--- config.mk ---
export PLATFORM = asap7
export DESIGN_NAME = sr_reg_bank
export DESIGN_NICKNAME = d
export VERILOG_FILES = /design/src/rtl/sr_reg_bank_pkg.sv /design/src/rtl/sr_reg_bank_sync.sv /design/src/rtl/sr_reg_bank.sv
export SDC_FILE = /design/constraint.sdc
export NUM_CORES = 1
export LEC_CHECK = 0
export BUFFER_PORTS_ARGS = -buffer_cell BUFx2_ASAP7_75t_R
export CORE_MARGIN = 3
export CORE_UTILIZATION = 50
export CORNER = TC
export DETAILED_ROUTE_END_ITERATION = 10
export PLACE_DENSITY = 0.78
export SLEW_MARGIN = 20
export SYNTH_ARGS = -nofsm -noshare
export SYNTH_HDL_FRONTEND = slang
export SYNTH_SLANG_ARGS = --single-unit
--- constraint.sdc ---
# times in ps, capacitances in fF
create_clock -name clk -period 300 [get_ports clk]
set_input_delay 15 -clock clk [delete_from_list [all_inputs] [get_ports clk]]
set_output_delay 15 -clock clk [all_outputs]
set_load 5 [all_outputs]
--- src/rtl/sr_reg_bank_pkg.sv ---
// Shared definitions for the SR register bank: conflict-resolution modes,
// the per-bit next-state function, and a few derived constants.
package sr_pkg;

    // Behaviour selected when set and reset are requested together
    localparam int SR_SET_DOM = 0;
    localparam int SR_RST_DOM = 1;
    localparam int SR_TOGGLE  = 2;
    localparam int SR_HOLD    = 3;

    typedef enum logic [1:0] {
        MODE_SET_DOM = 2'd0,
        MODE_RST_DOM = 2'd1,
        MODE_TOGGLE  = 2'd2,
        MODE_HOLD    = 2'd3
    } sr_mode_e;

    // Next state of a single SR cell. A 0/0 request always holds; the 1/1
    // request is resolved by mode, so no input combination yields X.
    function automatic logic sr_next(input logic [1:0] mode, input logic s,
                                     input logic r, input logic q);
        logic nxt;
        nxt = q;
        case ({s, r})
            2'b00: nxt = q;
            2'b10: nxt = 1'b1;
            2'b01: nxt = 1'b0;
            default: begin
                case (sr_mode_e'(mode))
                    MODE_SET_DOM: nxt = 1'b1;
                    MODE_RST_DOM: nxt = 1'b0;
                    MODE_TOGGLE:  nxt = ~q;
                    default:      nxt = q;
                endcase
            end
        endcase
        return nxt;
    endfunction

endpackage

--- src/rtl/sr_reg_bank_sync.sv ---
// Input synchroniser: STAGES flops of WIDTH bits, no enable. STAGES=0
// collapses to a wire so the cell sees the raw request.
module sr_sync #(
    parameter int WIDTH  = 4,
    parameter int STAGES = 0
) (
    input  logic             clk,
    input  logic             rst_n,
    input  logic [WIDTH-1:0] d,
    output logic [WIDTH-1:0] q
);

    generate
        if (STAGES == 0) begin : g_pass
            assign q = d;
        end else begin : g_flops
            logic [STAGES-1:0][WIDTH-1:0] pipe;

            // Shift the request through the stage chain; reset discards
            // anything in flight.
            always_ff @(posedge clk or negedge rst_n) begin
                if (!rst_n) begin
                    pipe <= '0;
                end else begin
                    pipe[0] <= d;
                    for (int i = 1; i < STAGES; i++) begin
                        pipe[i] <= pipe[i-1];
                    end
                end
            end

            assign q = pipe[STAGES-1];
        end
    endgenerate

endmodule

--- src/rtl/sr_reg_bank.sv ---
// Clocked bank of SR storage cells with selectable 1/1 resolution, optional
// request synchroniser, per-channel change pulses and sticky conflict
// reporting with a saturating cycle counter.
module sr_reg_bank
    import sr_pkg::*;
#(
    parameter int               WIDTH       = 4,
    parameter int               MODE        = SR_SET_DOM,
    parameter int               SYNC_STAGES = 0,
    parameter logic [WIDTH-1:0] RESET_VAL   = {WIDTH{1'b0}},
    parameter int               CNT_W       = 8
) (
    input  logic             clk,
    input  logic             rst_n,
    input  logic             en,
    input  logic [WIDTH-1:0] s,
    input  logic [WIDTH-1:0] r,
    input  logic             clr_conflict,
    output logic [WIDTH-1:0] q,
    output logic [WIDTH-1:0] q_n,
    output logic [WIDTH-1:0] changed,
    output logic [WIDTH-1:0] conflict,
    output logic [CNT_W-1:0] conflict_cnt
);

    localparam logic [1:0]       MODE_SEL = 2'(MODE);
    localparam logic [CNT_W-1:0] CNT_MAX  = '1;
    localparam logic [CNT_W-1:0] CNT_ONE  = CNT_W'(1);

    logic [WIDTH-1:0] ss;
    logic [WIDTH-1:0] rr;
    logic [WIDTH-1:0] q_nxt;
    logic [WIDTH-1:0] hit;
    logic             any_hit;

    sr_sync #(.WIDTH(WIDTH), .STAGES(SYNC_STAGES)) u_sync_s (
        .clk   (clk),
        .rst_n (rst_n),
        .d     (s),
        .q     (ss)
    );

    sr_sync #(.WIDTH(WIDTH), .STAGES(SYNC_STAGES)) u_sync_r (
        .clk   (clk),
        .rst_n (rst_n),
        .d     (r),
        .q     (rr)
    );

    // Next state per channel; en is sampled raw so it gates whatever ss/rr
    // are present at this edge.
    always_comb begin
        q_nxt = q;
        hit   = ss & rr & {WIDTH{en}};
        if (en) begin
            for (int i = 0; i < WIDTH; i++) begin
                q_nxt[i] = sr_next(MODE_SEL, ss[i], rr[i], q[i]);
            end
        end
        any_hit = |hit;
    end

    // Cell state and change pulse registered together so they line up.
    always_ff @(posedge clk or negedge rst_n) begin
        if (!rst_n) begin
            q       <= RESET_VAL;
            changed <= '0;
        end else begin
            q       <= q_nxt;
            changed <= q_nxt ^ q;
        end
    end

    // Sticky conflict flags and saturating count of conflict cycles. A clear
    // that coincides with a new conflict keeps only the new one.
    always_ff @(posedge clk or negedge rst_n) begin
        if (!rst_n) begin
            conflict     <= '0;
            conflict_cnt <= '0;
        end else if (clr_conflict) begin
            conflict     <= hit;
            conflict_cnt <= any_hit ? CNT_ONE : '0;
        end else begin
            conflict <= conflict | hit;
            if (any_hit && conflict_cnt != CNT_MAX) begin
                conflict_cnt <= conflict_cnt + CNT_ONE;
            end
        end
    end

    assign q_n = ~q;

endmodule

# Word level (Yosys, flattened, before mapping)
# Index checks and enable logic that the tools add are counted.
dict set report op_classes {
  mul 0
  mux 9
  shifts 0
  n_eq_ne 5
  reduce_logical 7
  bitwise 5
  div_mod_pow 0
  n_lt_le_gt_ge 0
  add_sub_neg 1
}
# op count
set ops {}
lappend ops {{$mux 8} 2}
lappend ops {{$add 8x1->8 const B} 1}
lappend ops {{$and 4x4->4} 2}
lappend ops {{$eq 2x1->1 const B} 4}
lappend ops {{$logic_not 2->1} 4}
lappend ops {{$mux 4} 2}
lappend ops {{$ne 8x8->1 const B} 1}
lappend ops {{$pmux 1 s2} 4}
lappend ops {{$not 4->4} 1}
lappend ops {{$or 4x4->4} 1}
lappend ops {{$reduce_or 4->1} 1}
lappend ops {{$xor 4x4->4} 1}
lappend ops {{$reduce_bool 2->1} 1}
lappend ops {{$logic_and 1x1->1} 1}
lappend ops {{$mux 1} 1}
dict set report totals {
  mem_bits_ro 0
  wordCells 31
  latch_bits 0
  output_inout_bits 24
  regBits 20
  memories 0
  ramBits 0
  input_bits 12
}

# Longest topological paths before layout
# Gate-level depths: netlist (run 1).
dict set report depth {
  ltp_word 6
  mapped_depth 4
}

# Hierarchy
# Synthesis (run 1) repeated with hierarchy kept, for this count alone.
dict set report unflattened {
  cells_unflattened 118
  area_unflattened_um2 15.746
}
# module area_each_um2 cells_each instances
set by_module_without_submodules {}
lappend by_module_without_submodules {sr_reg_bank 15.163 110 1}
lappend by_module_without_submodules {sr_sync 0.292 4 2}

# Least setup slack after synthesis (run 1)
# OpenSTA, ideal clock, no wires.
dict set report synth_timing {
  path_type {register to register}
  from {register conflict_cnt[0]}
  to {register conflict_cnt[0]}
  required_ps 278.3
  arrival_time_ps 211.5
  setup_time_ps 21.7
  path_slack_ps 66.8
  synth_period_minus_slack_ps 233.2
  path_stages_with_launch 5
  path_cell_list {DFFASRHQNx1 -> OR4x1 -> OA221x2 -> OR3x1 -> NAND2x1}
}
dict set report synth_via {
  elab_chain_cells 3
  word_cells_on_any_way 6
  classes_between {add/sub (1); eq/ne (1); mux (2); reduce/logical (2)}
}
# item line
set synth_lines {}
lappend synth_lines {{start, declared} sr_reg_bank.sv:23} ;# output logic [CNT_W-1:0] conflict_cnt
lappend synth_lines {{start signal, assigned} sr_reg_bank.sv:82} ;# conflict_cnt <= any_hit ? CNT_ONE : '0;
lappend synth_lines {{start signal, assigned} sr_reg_bank.sv:86} ;# conflict_cnt <= conflict_cnt + CNT_ONE;
lappend synth_lines {{$add 8x1->8 / $ne 8x8->1 (equally long branches)} {sr_reg_bank.sv:86, sr_reg_bank.sv:85}}
lappend synth_lines {{$mux 8 / $logic_and 1x1->1 (equally long branches)} sr_reg_bank.sv:85} ;# if (any_hit && conflict_cnt != CNT_MAX) begin
lappend synth_lines {{$mux 8 / $reduce_bool 2->1 (equally long branches)} n/a}
# Several ways; a longest one is shown, not always the timed one. The select of a mux whose other input is x is not followed.
# A chain may end at the register's enable or synchronous reset.

# Worst setup path after layout (run 1)
# Ends and elaborated chain as after synthesis.

==> results of run 1 <==
==> area by class of cell <==
class                      instances  area (µm²)  share of cell area, %
multi-input combinational         62        6.30                   30.1
timing repair buffer              51        3.72                   17.8
sequential                        20        7.58                   36.3
inverter                          25        1.09                   5.23
clock buffer                       3       0.219                   1.05
tie                               20       0.875                   4.19
tap                               38        1.11                   5.30
==> critical path: cells and delay by family (launching register included) <==
kind            cells  cell delay [ps]
simple gates        3               99
flops               1               86
compound gates      1               46
==> power groups by stage <==
| stage | logic, µW | registers, µW | clock network (µW) |
|---|---|---|---|
| after floorplan | 28.7 | 68.5 | 0 |
| final | 52.1 | 64.0 | 33.1 |
| after CTS | 52.7 | 64.0 | 33.1 |
| after detailed placement | 48.1 | 65.8 | 0 |
| after global placement | 47.6 | 65.6 | 0 |
| after global routing | 54.8 | 64.4 | 35.6 |
==> path summary, 6_finish.rpt <==
| check | startpoint | endpoint | slack, ps | depth (start not counted) |
|---|---|---|---|---|
| min in group clk | clr_conflict | conflict_cnt[0] | 8 | 4 |
| min | rst_n | conflict_cnt[7] | 4 | 3 |
| max in group asynchronous | rst_n | q[1] | 269 | 3 |
| min reg2reg | conflict_cnt[7] | conflict_cnt[7] | 65 | 1 |
| max | conflict_cnt[0] | conflict_cnt[0] | 56 | 4 |
| max reg2reg | conflict_cnt[0] | conflict_cnt[0] | 56 | 4 |
==> metal layers <==
metal	vias up	global-route usage (%)	part of all wire (%)
M2	664	5.38	26
M4	23	3.16	19
M1	494	-	-
M7	-	0	0
M3	95	6.96	49
M5	0	1.28	5.0
M6	0	0	0
==> registers in the layout, summed over array words and instances, names as in the netlist <==
| register | flops |
|---|---|
| changed | 4 |
| q | 4 |
| conflict_cnt | 8 |
| conflict | 4 |
==> per-stage QoR <==
step | instances | util [%] | setup slack [ps]
floorplan | 129 | - | 66.8
global placement | 200 | 69.7 | 61.9
detailed placement | 200 | 69.7 | 57.8
CTS | 219 | 74.7 | 56.7
global route | 219 | 74.7 | 49.4
finish | 219 | 74.7 | 55.6
==> synthesized netlist by cell type (2+ instances only) <==
master       instances  area share [%]
INVx1               25             7.2
DFFASRHQNx1         20              50
AO21x1              13             7.5
AND3x1               8             4.6
AND2x2               6             3.5
AOI21x1              5             3.8
OR4x1                5             3.4
AO32x1               4             3.1
NOR2x1               4             2.3
NAND2x1              3             1.7
OR3x1                3             1.7
AND5x1               2             1.5
AO22x2               2             1.9
BUFx2                2            0.96
==> cells by family (layout without fill, tap and decap cells) <==
| family | count (synthesis) | in the layout | share of synthesized area, % |
|---|---|---|---|
| compound gates | 29 | 29 | 21.2 |
| simple gates | 33 | 33 | 20.4 |
| other cells | 1 | 20 | 0.288 |
| buf+inv | 27 | 79 | 8.17 |
| flops | 20 | 20 | 50.0 |
==> timing repair <==
action                    in CTS  in global routing
hold buffers                  16                  0
hold endpoints to repair      31                  0
setup buffers                  0                  0
==> qor.yml, run 1 <==
yosys:
  ys_types: 22
  yosys_register_bits: 20
  netlist_area_um2: 15.2
  netlist_instances: 110
  synth_top_flop_cell: "DFFASRHQNx1"
  synth_seq_area_share_pct: 50.0
  synthArstFlopShare_pct: 100
  yosysWarnings: 1
  avgSynthCellArea_um2: 0.138
clock_tree:
  root_buffer: "BUFx2"
  cts-htree-levels: 1
  tritoncts: "done"
  clkSinkCount: 20
  insertion_delay_ps: 46
  cts.path.max_buffers: 2
  cts_buffers: 3
  path_clk_slew_ps: 33
  post_cts_resized: 0
critical_path:
  cpPeakStageDelay_ps: 86
  crit_path_end_kind: "flop"
  worstPathRequired_ps: 333
  startpoint_type: "flop"
  path_class: "flop to flop"
  cp_cell_sequence: "OR4x1 > OA221x2 > OR3x1 > NAND2x1"
  arrival_ps: 277
  crit_fanout: 6
  critPathSlowestCell: "DFFASRHQNx1"
final_layout:
  finalNetCount: 195
  syn_to_final_growth_pct: 37.8
  design_area_um2: 20.9
  layout_common_cells: "BUFx2 (54), INVx1 (25), DFFASRHQNx1 (20), TIEHIx1 (20), AO21x1 (13)"
  final_common_cell: "BUFx2"
  num-fill-cells: 167
  drive_above_1_share_pct: 36.5
  num_antenna_cells: 0
job:
  maxCapViolations: 0
placed_design:
  finalWeightedCongestion: 0.524
  hpwl_um: 309
  io_buffers: 35
  post_dp_cell_area_um2: 19.5
die:
  ios: 36
  start_util_pct: 54.2
  num_rows: 19
  die_w_um: 11.5
  fp.dieArea_um2: 132
  die_h_um: 11.5
  core_area_um2: 28.0
drt:
  viasPerCell: 5.83
  ant_nets: 0
  vias: 1276
  drc_errors: 0
  drt-wirelength-per-cell_um: 1.75
  wl_m3_um: 189
  drtIter0Drc: 14
  wl_m2_um: 101
  dr_wl_m4_um: 72
  firstDrtPassIters: 3
  finalWirelength_um: 383
power:
  power_uw: 149
  pwr-share-seq_pct: 42.9
  ir_drop_v: 0.00468
  pwr-share-comb_pct: 34.9
  power_density_nw_per_um2: 7140
  power.switching_uw: 59.3
  swShare_pct: 39.8
  internal-power_uw: 89.9
  clockPowerShare_pct: 22.2
  leakagePower_uw: 0.0135
timing:
  rsz0062_at_grt: "false"
  hold_slack_ps: 3.65
  relSlewSlack_pct: 72.7
  period_needed_ps: 244
  tightest_slew_ps: 87.3
  finalSetupViolCount: 0
  post-route-period-util_pct: 81.5
  fmax_mhz: 4090
  fin_setup_tns_ps: 0
  slew_viol_final: 0
  hold_viol_final: 0
  skew_ps: 4.07
grt:
  gr-total-overflow: 0
  grt_pass1_vias: 1177
  grt_pass1_wl_um: 589
  grt_max_degree: 21
  grt_use_total_pct: 3.41
outcome:
  outcome: "finished, final reports clean"
hold_path:
  hold_class: "input port to async pin"
(Power assumes the default switching activity.)
==> inputs of run 2 (changes only) <==
Clock period 300 ps to 238 ps, I/O delays scaled along.
==> run 2 against run 1 <==
  * The run now ends with negative hold slack unresolved
  * Non-clock buffer count up 7
  * Highest routed layer unchanged
  * Global-route usage up 0.18 points
  * Register-to-register slack worse by 49 ps
==> qor.yml, run 2 (synthesis gave the netlist of run 1 again) <==
critical_path:
  critPathBufInv: 0
  cpPeakStageDelay_ps: 77
  startpoint_type: "flop"
  r2r_slack_ps: 7
  cp_cell_sequence: "OR4x1 > OA221x2 > OR3x1 > NAND2x1"
  cpLargestDelayFamily: "simple AND/OR/NAND/NOR gates"
  crit_path_end_kind: "flop"
  worst_r2r_path_depth: 4
  crit_fanout: 6
  path_depth: 4
  critPathSlowestCell: "DFFASRHQNx1"
  path_class: "flop to flop"
  worstPathRequired_ps: 271
  arrival_ps: 264
grt:
  gr-total-overflow: 0
  grt_pass1_vias: 1267
  grt_use_total_pct: 3.59
  grt_pass1_wl_um: 624
  grt_max_degree: 21
power:
  power_uw: 206
  swShare_pct: 37.5
  power.switching_uw: 77.1
  internal-power_uw: 129
  power_density_nw_per_um2: 9490
  pwr-share-comb_pct: 33.7
  ir_drop_v: 0.00616
  pwr-share-seq_pct: 38.4
  clockPowerShare_pct: 27.9
  leakagePower_uw: 0.0151
clock_tree:
  cts-htree-levels: 1
  insertion_delay_ps: 46
  tritoncts: "done"
  post_cts_resized: 0
  path_clk_slew_ps: 34
  clkSinkCount: 20
  root_buffer: "BUFx2"
  cts_buffers: 3
  cts.path.max_buffers: 2
final_layout:
  finalNonFillerCells: 227
  top_register: "conflict_cnt"
  register_area_um2: 7.58
  final_common_cell: "BUFx2"
  design_area_um2: 21.7
  finalNetCount: 202
  largest_reg_flops: 8
  num-fill-cells: 157
  syn_to_final_growth_pct: 43.0
  layout_common_cells: "BUFx2 (54), INVx1 (25), DFFASRHQNx1 (20), TIEHIx1 (20), AO21x1 (13)"
  multi_input_area_um2: 6.30
  drive_above_1_share_pct: 39.2
  num_antenna_cells: 0
placed_design:
  io_buffers: 35
  post-place-cells: 207
  hpwl_um: 318
  post_dp_cell_area_um2: 20.1
  finalWeightedCongestion: 0.522
  post-place-ws_ps: 8.35
outcome:
  outcome: "complete, but fails checks"
  violations: "negative hold slack"
timing:
  finalSetupViolCount: 0
  rsz0062_at_grt: "false"
  hold_viol_final: 1
  tightest_slew_ps: 88.4
  hold_slack_ps: -0.593
  relSlewSlack_pct: 72.4
  fin_setup_tns_ps: 0
  fmax_mhz: 4320
  skew_ps: 3.60
  post-route-period-util_pct: 97.2
  setup_ws_ps: 6.76
  slew_viol_final: 0
  period_needed_ps: 231
die:
  die_h_um: 11.5
  ios: 36
  fp.dieArea_um2: 132
  die_w_um: 11.5
  start_util_pct: 54.2
  core_area_um2: 28.0
  num_rows: 19
drt:
  viasPerCell: 5.79
  vias: 1314
  finalWirelength_um: 396
  drtIter0Drc: 15
  firstDrtPassIters: 2
  drt-wirelength-per-cell_um: 1.74
  drc_errors: 0
  ant_nets: 0
hold_path:
  hold_class: "input port to async pin"
job:
  maxCapViolations: 0
## run 2: worst paths after layout
kind | start | to
worst max-delay path | conflict_cnt[7] | conflict_cnt[0]
worst min-delay path | rst_n | conflict_cnt[6]
worst max register to register | conflict_cnt[7] | conflict_cnt[0]
worst min register to register | conflict_cnt[7] | conflict_cnt[7]
max in group asynchronous | rst_n | conflict[2]
min in group clk | clr_conflict | conflict_cnt[0]
## run 2: final cells by class
class	count	area share, %
multi-input combinational	62	29.1
clock buffer	4	1.82
tap	38	5.11
timing repair buffer	58	20.0
sequential	20	35.0
inverter	25	5.04
tie	20	4.03
## run 2: metal layers
metal / global-route usage (%) / up-vias / routed length, µm
M3: 7.31 / 87 / 189
M1: - / 509 / -
M2: 5.94 / 692 / 114
M6: 0 / 0 / 0
M5: 1.46 / 0 / 26
M4: 2.93 / 26 / 65
M7: 0 / - / 0
## run 2: tightest hold or removal path, delay by kind of cell
family                 cells  cell delay [ps]
buffers and inverters      3               73
## run 2: power groups by stage
| stage | sequential (µW) | combinational (µW) | clock, µW |
|---|---|---|---|
| 2_1_floorplan | 86.4 | 36.1 | 0 |
| 3_3_place_gp | 81.2 | 63.2 | 0 |
| 3_5_place_dp | 81.5 | 63.8 | 0 |
| 4_1_cts | 79.1 | 69.7 | 57.8 |
| 5_1_grt | 79.4 | 72.8 | 60.8 |
| 6_report | 79.1 | 69.3 | 57.3 |
## run 2: per-stage QoR
step	hold slack (ps)	util, %
final	-0.593	77.5
after global routing	1.29	77.5
after CTS	2.65	77.5
after detailed placement	27.7	71.9
after global placement	27.6	71.9
after floorplan	-9.26	-
## run 2: repair_timing
action / CTS / global route
setup buffers: 0 / 0
hold endpoints to repair: 32 / 0
hold buffers: 16 / 0
==> inputs of run 3 (changes only) <==
Settings changed: ABC_CLOCK_PERIOD_IN_PS set to 238, CORE_ASPECT_RATIO set to 0.6.
==> run 3 against run 2 <==
  * The run now ends clean
  * Cell area shrank 0.67%
  * Sequential cell count is the same
  * First-iteration DRC count grew to 2.9 times the previous value
  * Highest routed layer unchanged
  * Critical path type unchanged
  * Wire length grew 4.5%
  * Clock-buffer cell count shrank 1
  * Critical endpoint unchanged
  * Global-route usage grew 0.059 points
==> qor.yml, run 3 (synthesis gave the netlist of run 1 again) <==
critical_path:
  worst_r2r_path_depth: 4
  r2r_end: "conflict_cnt[0]"
  path_class: "flop to flop"
  startpoint_type: "flop"
  worstPathRequired_ps: 269
  r2r_slack_ps: 6
  arrival_ps: 264
  crit_path_end_kind: "flop"
  crit_fanout: 6
  reg2reg_from: "conflict_cnt[6]"
grt:
  grt_pass1_vias: 1221
  grt_max_degree: 21
  grt_use_total_pct: 3.65
  grt_pass1_wl_um: 624
  gr-total-overflow: 0
placed_design:
  finalWeightedCongestion: 0.533
  io_buffers: 35
  hpwl_um: 329
  post-place-ws_ps: 13.9
  post-place-cells: 199
clock_tree:
  tritoncts: "done"
  cts_buffers: 3
  cts_setup_buffers: 0
  path_clk_slew_ps: 37
  clkSinkCount: 20
  insertion_delay_ps: 48
  cts-htree-levels: 1
  cts.path.max_buffers: 2
  root_buffer: "BUFx2"
final_layout:
  syn_to_final_growth_pct: 42.0
  final_common_cell: "BUFx2"
  num_antenna_cells: 0
  drive_above_1_share_pct: 40.1
  finalNetCount: 205
  num-fill-cells: 133
  finalNonFillerCells: 220
  fin_util_pct: 80.5
  largest_reg_flops: 8
  layout_common_cells: "BUFx2 (55), INVx1 (25), DFFASRHQNx1 (20), TIEHIx1 (20), AO21x1 (13)"
  top_register: "conflict_cnt"
die:
  core_area_um2: 26.7
  start_util_pct: 56.7
  ios: 36
  num_rows: 14
  die_w_um: 13.1
  die_h_um: 10.3
  fp.dieArea_um2: 135
timing:
  setup_ws_ps: 5.73
  slew_viol_final: 0
  hold_viol_final: 0
  rsz0062_at_grt: "false"
  finalSetupViolCount: 0
  period_needed_ps: 232
  relSlewSlack_pct: 72.0
  fin_setup_tns_ps: 0
  post-route-period-util_pct: 97.6
  tightest_slew_ps: 89.5
  skew_ps: 3.89
  fmax_mhz: 4310
drt:
  ant_nets: 0
  viasPerCell: 6.11
  firstDrtPassIters: 2
  drc_errors: 0
  vias: 1345
  finalWirelength_um: 414
  drt-wirelength-per-cell_um: 1.88
  drtIter0Drc: 44
job:
  maxCapViolations: 0
hold_path:
  min_to: "conflict_cnt[0]"
  hold_class: "input port to flop"
  hold_depth: 4
  min_from: "en"
power:
  ir_drop_v: 0.00268
  power_uw: 196
  power_density_nw_per_um2: 9110
  leakagePower_uw: 0.0153
outcome:
  outcome: "finished, final reports clean"
==> run 3: changes by cell type in the layout (fill, tap and decap cells not counted), sizes merged <==
cell  before  now
BUF       62   64
INV       25   26
==> run 3: worst max-delay path, cell delays in order (launching register included) <==
cell	delay [ps]
DFFASRHQNx1	68
OR4x1	53
OA221x2	47
OR3x1	35
NAND2x1	12
==> run 3: power breakdown <==
part / internal (µW) / switching (µW)
sequential: 74.4 / 4.59
combinational: 27.5 / 42.5
clock: 14.9 / 32.4
==> run 3: stage by stage <==
stage               cell area [µm²]  hold slack (ps)
floorplan                      16.0            -9.26
global placement               20.0             26.8
detailed placement             20.0             27.6
CTS                            21.5             1.32
global route                   21.5            0.858
finish                         21.5             2.51
==> run 3: area by class of cell <==
type	instances	area [µm²]	share of cell area, %
repair buffers	61	4.58	21.3
well taps	28	0.816	3.79
clock inverters	1	0.0729	0.339
flip-flops and latches	20	7.58	35.2
tie cells	20	0.875	4.06
clock buffers	3	0.219	1.02
inverters	25	1.09	5.08
multi-input cells	62	6.30	29.2
==> run 3: routing by layer <==
metal	wire (µm)	track usage, %
M2	129	7.01
M3	182	6.70
M4	81	3.30
M5	21	0.999
M6	0	0
M7	0	0
==> run 3: worst max path at each step <==
stage	startpoint	endpoint	slack, ps	cells past startpoint
final	conflict_cnt[6]	conflict_cnt[0]	6	4
after global routing	conflict_cnt[6]	conflict_cnt[0]	0.3	4
after CTS	conflict_cnt[6]	conflict_cnt[0]	9	4
after detailed placement	conflict_cnt[6]	conflict_cnt[0]	14	4
after global placement	conflict_cnt[6]	conflict_cnt[0]	19	4
after floorplan	conflict_cnt[0]	conflict_cnt[0]	5	4
==> run 3: what timing repair did <==
item	in CTS	in global routing
resized for setup	0	0
hold buffers	17	0
endpoints found under the hold margin	32	0
